## src/rtl/i2s_rx.sv

```systemverilog
// I2S receiver front end: oversamples SCK/WS/SD on clk, deserializes stereo
// two's-complement words and presents each completed left/right pair with a
// one-cycle sample_valid strobe. Malformed slots/frames pulse frame_err.
module i2s_rx #(
    parameter int WD_OUT      = 24,
    parameter int SYNC_STAGES = 2
) (
    input  logic              clk,
    input  logic              reset_n,
    input  logic              i2s_sck,
    input  logic              i2s_ws,
    input  logic              i2s_sd,
    output logic [WD_OUT-1:0] data_left,
    output logic [WD_OUT-1:0] data_right,
    output logic              sample_valid,
    output logic              frame_err
);

    localparam int CW = $clog2(WD_OUT + 1);

    typedef enum logic [1:0] {
        ST_IDLE  = 2'd0,
        ST_SHIFT = 2'd1,
        ST_PAD   = 2'd2
    } state_t;

    // Synchronizers and registered edge detection
    logic [SYNC_STAGES-1:0] sck_sync_r;
    logic [SYNC_STAGES-1:0] ws_sync_r;
    logic [SYNC_STAGES-1:0] sd_sync_r;
    logic                   sck_dly_r;
    logic                   rise_r;
    logic                   ws_smp_r;
    logic                   sd_smp_r;

    // Frame state
    state_t                 state_r,      state_nxt_s;
    logic [CW-1:0]          bit_cnt_r,    bit_cnt_nxt_s;
    logic                   chan_r,       chan_nxt_s;
    logic [WD_OUT-2:0]      shreg_r,      shreg_nxt_s;
    logic [WD_OUT-1:0]      left_shadow_r, left_shadow_nxt_s;
    logic                   left_ok_r,    left_ok_nxt_s;
    logic                   ws_prev_r,    ws_prev_nxt_s;
    logic [WD_OUT-1:0]      data_left_nxt_s;
    logic [WD_OUT-1:0]      data_right_nxt_s;
    logic                   sample_valid_nxt_s;
    logic                   frame_err_nxt_s;

    logic                   ws_edge_s;
    logic [WD_OUT-1:0]      word_s;
    logic [CW-1:0]          cnt_inc_s;

    // Bring the asynchronous bus into clk and flag SCK rises one cycle later,
    // with WS/SD captured alongside so they stay aligned with the rise flag
    always_ff @(posedge clk or negedge reset_n) begin
        if (!reset_n) begin
            sck_sync_r <= '0;
            ws_sync_r  <= '0;
            sd_sync_r  <= '0;
            sck_dly_r  <= 1'b0;
            rise_r     <= 1'b0;
            ws_smp_r   <= 1'b0;
            sd_smp_r   <= 1'b0;
        end else begin
            sck_sync_r <= {sck_sync_r[SYNC_STAGES-2:0], i2s_sck};
            ws_sync_r  <= {ws_sync_r[SYNC_STAGES-2:0], i2s_ws};
            sd_sync_r  <= {sd_sync_r[SYNC_STAGES-2:0], i2s_sd};
            sck_dly_r  <= sck_sync_r[SYNC_STAGES-1];
            rise_r     <= sck_sync_r[SYNC_STAGES-1] & ~sck_dly_r;
            ws_smp_r   <= ws_sync_r[SYNC_STAGES-1];
            sd_smp_r   <= sd_sync_r[SYNC_STAGES-1];
        end
    end

    assign ws_edge_s = rise_r & (ws_smp_r != ws_prev_r);
    assign word_s    = {shreg_r, sd_smp_r};
    assign cnt_inc_s = bit_cnt_r + CW'(1);

    // Next-state and datapath decisions, evaluated only on SCK-rise cycles
    always_comb begin
        state_nxt_s        = state_r;
        bit_cnt_nxt_s      = bit_cnt_r;
        chan_nxt_s         = chan_r;
        shreg_nxt_s        = shreg_r;
        left_shadow_nxt_s  = left_shadow_r;
        left_ok_nxt_s      = left_ok_r;
        ws_prev_nxt_s      = ws_prev_r;
        data_left_nxt_s    = data_left;
        data_right_nxt_s   = data_right;
        sample_valid_nxt_s = 1'b0;
        frame_err_nxt_s    = 1'b0;
        if (rise_r) begin
            ws_prev_nxt_s = ws_smp_r;
            case (state_r)
                ST_IDLE: begin
                    // only a fall to left starts capture, so pairs always begin left
                    if (ws_edge_s && !ws_smp_r) begin
                        state_nxt_s   = ST_SHIFT;
                        bit_cnt_nxt_s = '0;
                        chan_nxt_s    = 1'b0;
                        shreg_nxt_s   = '0;
                    end else begin
                        state_nxt_s = ST_IDLE;
                    end
                end
                ST_SHIFT: begin
                    if (ws_edge_s) begin
                        // slot ended early: drop the partial word, restart on new channel
                        frame_err_nxt_s = 1'b1;
                        state_nxt_s     = ST_SHIFT;
                        bit_cnt_nxt_s   = '0;
                        chan_nxt_s      = ws_smp_r;
                        shreg_nxt_s     = '0;
                    end else begin
                        shreg_nxt_s   = word_s[WD_OUT-2:0];
                        bit_cnt_nxt_s = cnt_inc_s;
                        if (cnt_inc_s == CW'(WD_OUT)) begin
                            state_nxt_s = ST_PAD;
                            if (!chan_r) begin
                                left_shadow_nxt_s = word_s;
                                left_ok_nxt_s     = 1'b1;
                            end else if (left_ok_r) begin
                                data_left_nxt_s    = left_shadow_r;
                                data_right_nxt_s   = word_s;
                                sample_valid_nxt_s = 1'b1;
                                left_ok_nxt_s      = 1'b0;
                            end else begin
                                frame_err_nxt_s = 1'b1;
                            end
                        end else begin
                            state_nxt_s = ST_SHIFT;
                        end
                    end
                end
                ST_PAD: begin
                    if (ws_edge_s) begin
                        state_nxt_s   = ST_SHIFT;
                        bit_cnt_nxt_s = '0;
                        chan_nxt_s    = ws_smp_r;
                        shreg_nxt_s   = '0;
                    end else begin
                        state_nxt_s = ST_PAD;
                    end
                end
                default: begin
                    state_nxt_s = ST_IDLE;
                end
            endcase
        end else begin
            state_nxt_s = state_r;
        end
    end

    // Frame state and registered outputs
    always_ff @(posedge clk or negedge reset_n) begin
        if (!reset_n) begin
            state_r       <= ST_IDLE;
            bit_cnt_r     <= '0;
            chan_r        <= 1'b0;
            shreg_r       <= '0;
            left_shadow_r <= '0;
            left_ok_r     <= 1'b0;
            ws_prev_r     <= 1'b0;
            data_left     <= '0;
            data_right    <= '0;
            sample_valid  <= 1'b0;
            frame_err     <= 1'b0;
        end else begin
            state_r       <= state_nxt_s;
            bit_cnt_r     <= bit_cnt_nxt_s;
            chan_r        <= chan_nxt_s;
            shreg_r       <= shreg_nxt_s;
            left_shadow_r <= left_shadow_nxt_s;
            left_ok_r     <= left_ok_nxt_s;
            ws_prev_r     <= ws_prev_nxt_s;
            data_left     <= data_left_nxt_s;
            data_right    <= data_right_nxt_s;
            sample_valid  <= sample_valid_nxt_s;
            frame_err     <= frame_err_nxt_s;
        end
    end

endmodule

```

## config.mk

```make
export PLATFORM = asap7
export DESIGN_NAME = i2s_rx
export DESIGN_NICKNAME = d
export VERILOG_FILES = /design/src/rtl/i2s_rx.sv
export SDC_FILE = /design/constraint.sdc
export NUM_CORES = 1
export LEC_CHECK = 0
export ABC_AREA = 1
export BUFFER_PORTS_ARGS = -buffer_cell BUFx3_ASAP7_75t_R
export CORE_UTILIZATION = 60
export CORNER = WC
export CTS_BUF_LIST = BUFx2_ASAP7_75t_R
export CTS_CLUSTER_DIAMETER = 5
export DETAILED_ROUTE_END_ITERATION = 10
export PLACE_DENSITY = 0.89
export SYNTH_ARGS = -nofsm -noshare
export SYNTH_HDL_FRONTEND = slang
export SYNTH_SLANG_ARGS = --single-unit
```

## constraint.sdc

```tcl
# times in ps, capacitances in fF
create_clock -name clk -period 1176 [get_ports clk]
set_input_delay 58.8 -clock clk [delete_from_list [all_inputs] [get_ports clk]]
set_output_delay 58.8 -clock clk [all_outputs]
set_load 5 [all_outputs]
```

==> results.py, run 1 <==
metrics = {
    "worst_setup_path": {
        "crit_start": "bit_cnt_r[0]$_DFFE_PN0P_",
        "r2r_end": "left_shadow_r[3]$_DFFE_PN0P_",
        "rr_startpoint": "bit_cnt_r[0]$_DFFE_PN0P_",
        "startpoint_type": "flop",
        "cp_max_fo": 51,
        "worst-setup-path-type": "flop to flop",
        "arrival_ps": 769,
        "setup.worst_path.end": "left_shadow_r[3]$_DFFE_PN0P_",
        "r2r_cells": 7,
        "critPathCaptureType": "flop",
        "crit_required_ps": 1265,
        "r2r_setup_slack_ps": 497,
    },
    "clocking": {
        "cts_root_buf": "BUFx2",
        "cts_tree": "built",
        "cts_sinks": 117,
        "cts_hold_buf": 13,
        "clock_path_buffers": 2,
        "clock_latency_ps": 122,
        "h-tree-depth": 4,
        "cts_setup_buffers": 0,
        "cts_buffers": 17,
        "clk_pin_slew_worst_paths_ps": 48,
    },
    "floorplan": {
        "start_util_pct": 61.8,
        "io_pins": 55,
        "die_h_microns": 14.5,
        "rows": 45,
        "die_x_microns": 14.5,
        "core-area_sq_um": 151,
        "fp.dieArea_sq_um": 209,
    },
    "sta": {
        "timing.final.ws_setup_ps": 497,
        "slew_headroom_pct": 15.6,
        "tightestPinTransition_ps": 270,
        "skew_ps": 10.7,
        "post-route-min-period_ps": 679,
        "min_period_over_period_pct": 57.8,
        "hold_viol": 0,
        "tns_ps": 0,
        "fmax_mhz": 1470,
        "setup_viol": 0,
        "rsz0062_at_grt": "no",
        "slew_viol_final": 0,
    },
    "pwr": {
        "p_leak_nw": 1050,
        "report.power.total_w": 0.000127,
        "p_per_area_nw_per_um2": 1210,
        "ir_drop_mv": 0.489,
    },
    "detailed_routing": {
        "wl_m4_microns": 140,
        "drc": 0,
        "wl_per_cell_microns": 1.65,
        "drt-initial-drc-count": 159,
        "ant_nets": 0,
        "routed-wl-m3_microns": 759,
        "firstDrtPassIters": 4,
        "m2Wirelength_microns": 455,
        "drt_wl_total_mm": 1.40,
        "routed_via_density": 6.38,
        "highest-signal-layer": "M5",
        "vias": 5414,
    },
    "grt": {
        "grt_pass1_vias": 5143,
        "overflow": 0,
        "grt_max_degree": 75,
        "grt_usage_pct": 8.73,
        "grt_first_pass_wirelength_mm": 2.39,
    },
    "place": {
        "place_congestion": 0.529,
        "place_ws_ps": 523,
        "dp.final_hpwl_microns": 966,
        "port_buffers": 54,
        "placed_cell_area_sq_um": 102,
    },
    "synth": {
        "synth_area_leader_cell": "DFFASRHQNx1",
        "synth_area_per_cell_sq_um": 0.163,
        "synth_top_area_share_pct": 47.5,
        "yosysWarnings": 1,
        "async_flop_share_pct": 100,
        "ys_top_cells_by_count": "DFFASRHQNx1, INVx1, OAI21x1",
        "synth_seq_area_share_pct": 47.5,
        "syn_area_sq_um": 93.3,
        "yosys-top-cells-area": "DFFASRHQNx1, NAND3x1, NAND2x2",
        "synth_flop_cell": "DFFASRHQNx1",
        "ys_ff_latch": 117,
        "synth.most_common_cell": "DFFASRHQNx1",
        "synthDistinctLibCells": 28,
        "syn-instance-count": 571,
    },
    "flow_run": {
        "maxCapViolCount": 0,
    },
    "min_path": {
        "hold_class": "input port to async pin",
    },
    "final_layout": {
        "synthToLayoutAreaGrowth_pct": 13.4,
        "antenna_cells": 0,
        "nets": 750,
        "drive_gt1_share_pct": 24.8,
        "post-route-cell-area_sq_um": 106,
    },
    "run_status": {
        "outcome": "complete, no violations",
    },
}
-- cell families after synthesis --
family	after synthesis	share of synthesized area (%)
DFF	117	47.5
AOI/OAI and AO/OA	116	15.0
buffers and inverters	155	9.95
other	1	0.0469
and+or+nand+nor	180	27.1
xor gates and xnor gates	2	0.344
-- per-layer routing --
metal,up-vias,track usage (%)
M7,-,0
M6,0,0
M5,0,3.05
M4,53,2.49
M3,327,18.5
M2,3015,18.7
M1,2019,-
-- report_power, final --
part	internal [W]	switching, W	total, W
clock network	0.0000149	0.0000332	0.0000481
logic	0.00000484	0.0000150	0.0000206
registers	0.0000551	0.00000340	0.0000587
-- cell usage in the layout, fill, tap and decap left out, types with 2 or more instances in the layout --
| master | instances |
|---|---|
| DFFASRHQNx1 | 117 |
| TIEHIx1 | 117 |
| INVx1 | 113 |
| OAI21x1 | 78 |
| NAND3x1 | 73 |
| NAND2x2 | 63 |
| BUFx3 | 55 |
| BUFx2 | 35 |
| NAND2x1 | 23 |
| OAI22x1 | 23 |
| INVx2 | 13 |
| NOR2x1 | 8 |
| AOI21x1 | 6 |
| AO21x1 | 5 |
| INVx3 | 4 |
| AND2x2 | 3 |
| AND3x1 | 3 |
| OA21x2 | 3 |
| BUFx5 | 3 |
| INVx4 | 2 |
| XOR2x2 | 2 |
| OR3x1 | 2 |
-- worst max-delay path, cell delays in order (launching register included) --
cell and delay [ps]:
DFFASRHQNx1 148, NOR3x2 48, NAND2x2 30, NOR3x1 19, BUFx2 121, BUFx5 152, NAND3x1 48, NAND2x2 26
-- metrics by stage --
stage | utilization (%) | instances | hold WS [ps]
after global placement | 67.9 | 801 | 63.5
final | 70.1 | 848 | 20.1
after floorplan | - | 687 | 30.6
after detailed placement | 67.9 | 801 | 63.5
after global routing | 70.1 | 848 | 13.2
after CTS | 70.0 | 846 | 0.136
-- state kept, by name, summed over array words and instances (netlist names), 5 cells and up --
signal and cells:
data_right 24, left_shadow_r 24, bit_cnt_r 5, data_left 24, shreg_r 23
-- how the worst min path moves through the flow --
stage	from	to	depth (start not counted)
final	reset_n	sd_sync_r[0]$_DFF_PN0_	4
after global placement	i2s_sck	sck_sync_r[0]$_DFF_PN0_	1
after floorplan	reset_n	bit_cnt_r[0]$_DFFE_PN0P_	0
after detailed placement	i2s_sd	sd_sync_r[0]$_DFF_PN0_	1
after CTS	i2s_sck	sck_sync_r[0]$_DFF_PN0_	4
after global routing	reset_n	ws_sync_r[1]$_DFF_PN0_	4
-- cell type report --
cell class	count	area, sq um
clock inverter	14	0.889
clock buffer	18	1.31
fill	680	45.1
timing repair buffer	76	6.58
inverter	118	5.28
tap	90	2.62
multi-input combinational	298	39.6
sequential	117	44.4
tie	117	5.12
(Power assumes the default switching activity.)
==> run 2, diff against run 1 <==
--- a/config.mk
+++ b/config.mk
@@ -7,12 +7,12 @@
 export LEC_CHECK = 0
 export ABC_AREA = 1
 export BUFFER_PORTS_ARGS = -buffer_cell BUFx3_ASAP7_75t_R
-export CORE_UTILIZATION = 60
+export CORE_UTILIZATION = 56
 export CORNER = WC
 export CTS_BUF_LIST = BUFx2_ASAP7_75t_R
 export CTS_CLUSTER_DIAMETER = 5
 export DETAILED_ROUTE_END_ITERATION = 10
-export PLACE_DENSITY = 0.89
+export PLACE_DENSITY = 0.88
 export SYNTH_ARGS = -nofsm -noshare
 export SYNTH_HDL_FRONTEND = slang
 export SYNTH_SLANG_ARGS = --single-unit
==> constraint.sdc (replaced) <==
# times in ps, capacitances in fF
create_clock -name clk -period 550 [get_ports clk]
set_input_delay 27.5 -clock clk [delete_from_list [all_inputs] [get_ports clk]]
set_output_delay 27.5 -clock clk [all_outputs]
set_load 5 [all_outputs]
==> run 2 against run 1 <==
  * Non-clock buffer count is 12 higher
  * Sequential share of layout area is 0.56 points lower
  * Power is 120% higher
  * Hold slack better by 4.6 ps
  * Count of clock-buffer cells in the layout is 1 higher
  * Cell area is 1.4% higher
  * Global-route usage is 0.33 points lower
  * First-iteration DRC count is 19% higher
  * Clock power is 120% higher
  * Utilization is 4.4 points lower
  * Critical endpoint is now data_right[2]$_DFFE_PN0P_
==> results.py, run 2 (synthesis results as in run 1) <==
metrics = {
    "run_status": {
        "outcome": "complete, no violations",
    },
    "floorplan": {
        "core-area_sq_um": 163,
        "die_x_microns": 14.9,
        "die_h_microns": 14.9,
        "io_pins": 55,
        "start_util_pct": 57.2,
        "fp.dieArea_sq_um": 222,
        "rows": 47,
    },
    "clocking": {
        "clk_pin_slew_worst_paths_ps": 49,
        "cts_buffers": 17,
        "cts_root_buf": "BUFx2",
        "cts_hold_buf": 20,
        "clock_path_buffers": 2,
        "clock_latency_ps": 125,
        "cts_sinks": 117,
        "cts_tree": "built",
        "h-tree-depth": 4,
        "cts_setup_buffers": 0,
    },
    "worst_setup_path": {
        "r2r_cells": 6,
        "crit_top_cell": "NAND2x2",
        "startpoint_type": "flop",
        "crit_start": "bit_cnt_r[0]$_DFFE_PN0P_",
        "crit_required_ps": 641,
        "path_delay_family": "simple AND/OR/NAND/NOR gates",
        "cp_max_fo": 29,
        "rr_startpoint": "bit_cnt_r[0]$_DFFE_PN0P_",
        "critPathCaptureType": "flop",
        "r2r_end": "data_right[2]$_DFFE_PN0P_",
        "r2r_setup_slack_ps": 70,
        "cpPeakStageDelay_ps": 149,
        "critical_path.cell_chain": "NOR3x2 > NAND2x2 > NOR3x1 > BUFx6f > NAND3x1 > NAND2x2",
        "slowest_stage": "DFFASRHQNx1",
        "arrival_ps": 570,
        "worst-setup-path-type": "flop to flop",
        "crit_buf_inv": 1,
    },
    "pwr": {
        "p_leak_nw": 1090,
        "power.switching_w": 0.000112,
        "power_frac_seq_pct": 45.6,
        "report.power.total_w": 0.000275,
        "ir_drop_mv": 1.08,
        "p_per_area_nw_per_um2": 2560,
        "clkPwrFrac_pct": 38.1,
        "sw_frac_of_total_pct": 40.7,
        "combPwrFrac_pct": 16.2,
        "p_int_w": 0.000162,
    },
    "final_layout": {
        "stdcell_count": 864,
        "synthToLayoutAreaGrowth_pct": 14.9,
        "largestRegisters": "data_left: 24 flops, data_right: 24 flops, left_shadow_r: 24 flops",
        "drive_gt1_share_pct": 26.0,
        "nets": 762,
        "final_cell_mix": "DFFASRHQNx1, TIEHIx1, INVx1",
        "antenna_cells": 0,
    },
    "detailed_routing": {
        "routed-wl-m3_microns": 781,
        "vias": 5341,
        "routed_via_density": 6.18,
        "firstDrtPassIters": 4,
        "drt_wl_total_mm": 1.42,
        "drc": 0,
        "wl_m4_microns": 122,
        "ant_nets": 0,
        "m2Wirelength_microns": 469,
        "drt-initial-drc-count": 189,
        "wl_per_cell_microns": 1.64,
    },
    "sta": {
        "skew_ps": 11.7,
        "worst_hold_slack_ps": 24.7,
        "fmax_mhz": 2080,
        "timing.final.ws_setup_ps": 70.3,
        "min_period_over_period_pct": 87.2,
        "tightestPinTransition_ps": 234,
        "tns_ps": 0,
        "post-route-min-period_ps": 480,
        "hold_viol": 0,
        "slew_headroom_pct": 27.0,
        "setup_viol": 0,
        "slew_viol_final": 0,
        "rsz0062_at_grt": "no",
    },
    "grt": {
        "grt_usage_pct": 8.40,
        "grt_pass1_vias": 5151,
        "grt_max_degree": 83,
        "overflow": 0,
        "grt_first_pass_wirelength_mm": 2.45,
    },
    "place": {
        "port_buffers": 54,
        "place_congestion": 0.533,
        "dp.cells": 811,
        "dp.final_hpwl_mm": 1.01,
        "place_ws_ps": 86.5,
    },
    "min_path": {
        "hold_start": "i2s_ws",
        "min_delay_path_depth": 6,
        "hold_class": "input port to flop",
        "hold_path_end": "ws_sync_r[0]$_DFF_PN0_",
    },
    "flow_run": {
        "maxCapViolCount": 0,
    },
}
-- run 2: routing by layer --
metal | global-route usage, % | share of wire [%] | up-vias
M1 | - | - | 2042
M2 | 18.5 | 33 | 2943
M3 | 17.4 | 55 | 296
M4 | 2.32 | 8.6 | 56
M5 | 2.85 | 3.1 | 4
M6 | 0 | 0.071 | 0
M7 | 0 | 0 | -
-- run 2: worst max-delay path by stage --
stage / end / slack [ps] / depth (start not counted)
floorplan: data_left[0]$_DFFE_PN0P_ / 129 / 8
detailed placement: data_right[4]$_DFFE_PN0P_ / 86 / 6
global route: data_right[2]$_DFFE_PN0P_ / 55 / 6
global placement: data_right[2]$_DFFE_PN0P_ / 100 / 6
CTS: data_right[4]$_DFFE_PN0P_ / 78 / 6
finish: data_right[2]$_DFFE_PN0P_ / 70 / 6
-- run 2: metrics by stage --
step,utilization (%),area (sq um)
after global routing,65.7,107
after global placement,63.4,103
after detailed placement,63.4,103
after floorplan,-,98.4
final,65.7,107
after CTS,65.7,107
-- run 2: final cells by class --
| class | instances | area (sq um) |
|---|---|---|
| inverter | 118 | 5.28 |
| clock inverter | 13 | 0.831 |
| tap | 94 | 2.74 |
| tie | 117 | 5.12 |
| sequential | 117 | 44.4 |
| multi-input combinational | 298 | 39.6 |
| timing repair buffer | 88 | 7.87 |
| fill | 744 | 55.9 |
| clock buffer | 19 | 1.39 |
-- run 2: power by group through the flow --
stage | Clock [W] | Sequential (W) | Combinational, W
6_report | 0.000105 | 0.000125 | 0.0000446
5_1_grt | 0.000113 | 0.000126 | 0.0000472
4_1_cts | 0.000106 | 0.000125 | 0.0000442
3_5_place_dp | 0 | 0.000129 | 0.0000421
3_3_place_gp | 0 | 0.000129 | 0.0000413
2_1_floorplan | 0 | 0.000126 | 0.0000406
-- run 2: worst min-delay path: cells and delay by family --
family | cells | cell delay, ps
buf+inv | 6 | 152
==> run 3, diff against run 2 <==
--- a/config.mk
+++ b/config.mk
@@ -6,7 +6,7 @@
 export NUM_CORES = 1
 export LEC_CHECK = 0
 export ABC_AREA = 1
-export BUFFER_PORTS_ARGS = -buffer_cell BUFx3_ASAP7_75t_R
+export BUFFER_PORTS_ARGS = -buffer_cell BUFx2_ASAP7_75t_R
 export CORE_UTILIZATION = 56
 export CORNER = WC
 export CTS_BUF_LIST = BUFx2_ASAP7_75t_R
==> run 3 against run 2 <==
  * Hold slack better by 1.7 ps
  * Clock skew down 1.1 ps
  * Power up 0.18%
  * Fmax is 2.6% lower
  * Final cell count unchanged
  * Clock power hardly changed
  * Count of clock-buffer cells in the layout grew 1
  * Sequential power hardly changed
  * Highest routed layer is now M5
==> results.py, run 3 (synthesis results as in run 1) <==
metrics = {
    "run_status": {
        "outcome": "complete, no violations",
    },
    "worst_setup_path": {
        "startpoint_type": "flop",
        "cp_max_fo": 19,
        "critPathCaptureType": "flop",
        "r2r_setup_slack_ps": 57,
        "worst-setup-path-type": "flop to flop",
        "r2r_cells": 8,
        "r2r_end": "left_shadow_r[9]$_DFFE_PN0P_",
        "arrival_ps": 585,
        "crit_required_ps": 642,
        "rr_startpoint": "state_r[1]$_DFFE_PN0P_",
        "crit_start": "state_r[1]$_DFFE_PN0P_",
    },
    "final_layout": {
        "drive_gt1_share_pct": 26.0,
        "nFillCells": 716,
        "multiInputGateArea_sq_um": 39.6,
        "nets": 762,
        "largestRegisters": "data_left: 24 flops, data_right: 24 flops, left_shadow_r: 24 flops",
        "post-route-cell-area_sq_um": 106,
        "final_cell_mix": "DFFASRHQNx1, TIEHIx1, INVx1",
        "seq_area_sq_um": 44.4,
        "antenna_cells": 0,
        "synthToLayoutAreaGrowth_pct": 14.0,
    },
    "floorplan": {
        "start_util_pct": 57.2,
        "rows": 47,
        "core-area_sq_um": 163,
        "io_pins": 55,
        "die_x_microns": 14.9,
        "fp.dieArea_sq_um": 222,
        "die_h_microns": 14.9,
    },
    "sta": {
        "min_period_over_period_pct": 89.6,
        "post-route-min-period_ps": 493,
        "timing.final.ws_setup_ps": 57.4,
        "skew_ps": 10.5,
        "fmax_mhz": 2030,
        "rsz0062_at_grt": "no",
        "slew_headroom_pct": 27.3,
        "hold_viol": 0,
        "slew_viol_final": 0,
        "tightestPinTransition_ps": 233,
        "setup_viol": 0,
        "tns_ps": 0,
    },
    "pwr": {
        "clkPwrFrac_pct": 38.3,
        "power.switching_w": 0.000111,
        "p_per_area_nw_per_um2": 2590,
        "ir_drop_mv": 1.09,
        "p_leak_nw": 1020,
        "power_frac_seq_pct": 45.6,
        "p_int_w": 0.000163,
        "sw_frac_of_total_pct": 40.4,
        "combPwrFrac_pct": 16.1,
    },
    "min_path": {
        "min_delay_path_depth": 6,
        "hold_path_end": "sd_sync_r[0]$_DFF_PN0_",
        "hold_start": "i2s_sd",
        "hold_class": "input port to flop",
    },
    "grt": {
        "grt_first_pass_wirelength_mm": 2.44,
        "grt_usage_pct": 8.42,
        "overflow": 0,
        "grt_max_degree": 78,
        "grt_pass1_vias": 5075,
    },
    "detailed_routing": {
        "firstDrtPassIters": 4,
        "wl_per_cell_microns": 1.68,
        "routed_via_density": 6.28,
        "vias": 5423,
        "drt_wl_total_mm": 1.45,
        "ant_nets": 0,
        "drc": 0,
        "drt-initial-drc-count": 142,
    },
    "clocking": {
        "clk_pin_slew_worst_paths_ps": 48,
        "cts_buffers": 17,
        "clock_latency_ps": 125,
        "cts_root_buf": "BUFx2",
        "cts_hold_buf": 20,
        "cts_tree": "built",
        "clock_path_buffers": 2,
        "h-tree-depth": 4,
        "cts_sinks": 117,
        "cts_setup_buffers": 0,
    },
    "place": {
        "dp.final_hpwl_mm": 1.02,
        "place_congestion": 0.542,
        "port_buffers": 54,
        "placed_cell_area_sq_um": 103,
        "place_ws_ps": 75.7,
    },
    "flow_run": {
        "maxCapViolCount": 0,
    },
}
==> run 3: changes by cell type in the layout (fill, tap and decap cells not counted) <==
| cell | previous run | this run |
|---|---|---|
| INVx4 | 3 | 2 |
| BUFx2 | 43 | 97 |
| BUFx3 | 54 | 3 |
| INVx3 | 2 | 5 |
| BUFx5 | 3 | 2 |
| BUFx6f | 6 | 5 |
| INVx2 | 13 | 10 |
==> run 3: layout make-up <==
cell class / instances / area share, %
multi-input combinational: 298 / 37.3
timing repair buffer: 88 / 6.59
tap: 94 / 2.58
clock buffer: 20 / 1.37
tie: 117 / 4.81
inverter: 118 / 4.96
sequential: 117 / 41.7
clock inverter: 12 / 0.740
==> run 3: per-layer routing <==
layer / wire length, microns / track usage (%) / up-vias
M7: 0 / 0 / -
M6: 0 / 0 / 0
M5: 37 / 2.19 / 0
M4: 139 / 2.93 / 52
M3: 808 / 18.0 / 335
M2: 467 / 17.9 / 2994
M1: - / - / 2042
==> run 3: metrics by stage <==
step                      instances  utilization [%]  hold WS (ps)  total power, W
after global placement          811             62.9          34.4        0.000170
after CTS                       863             65.2          11.1        0.000276
after detailed placement        811             62.9          34.4        0.000171
after global routing            864             65.2          11.6        0.000286
final                           864             65.2          26.4        0.000275
after floorplan                 687                -        -0.748        0.000167
==> run 3: how the worst max path moves through the flow <==
stage          slack [ps]                           end  depth (start not counted)
5_1_grt                49    data_right[10]$_DFFE_PN0P_                          8
4_1_cts                67  left_shadow_r[9]$_DFFE_PN0P_                          8
3_3_place_gp           87     data_right[2]$_DFFE_PN0P_                          8
6_report               57  left_shadow_r[9]$_DFFE_PN0P_                          8
3_5_place_dp           76  left_shadow_r[9]$_DFFE_PN0P_                          8
2_1_floorplan         129      data_left[0]$_DFFE_PN0P_                          8
==> run 3: power by group through the flow <==
stage          Clock, W  Sequential (W)  Combinational, W
2_1_floorplan         0        0.000126         0.0000406
3_3_place_gp          0        0.000129         0.0000411
6_report       0.000105        0.000125         0.0000444
5_1_grt        0.000114        0.000126         0.0000467
3_5_place_dp          0        0.000129         0.0000419
4_1_cts        0.000107        0.000125         0.0000440
==> run 3: worst max-delay path, cell delays in order, from the launching register on <==
cell and delay [ps]:
DFFASRHQNx1 131, INVx3 30, NOR2x2 27, NAND2x1 34, INVx1 33, NAND3x2 68
BUFx6f 64, OAI21x1 31, NAND2x2 29
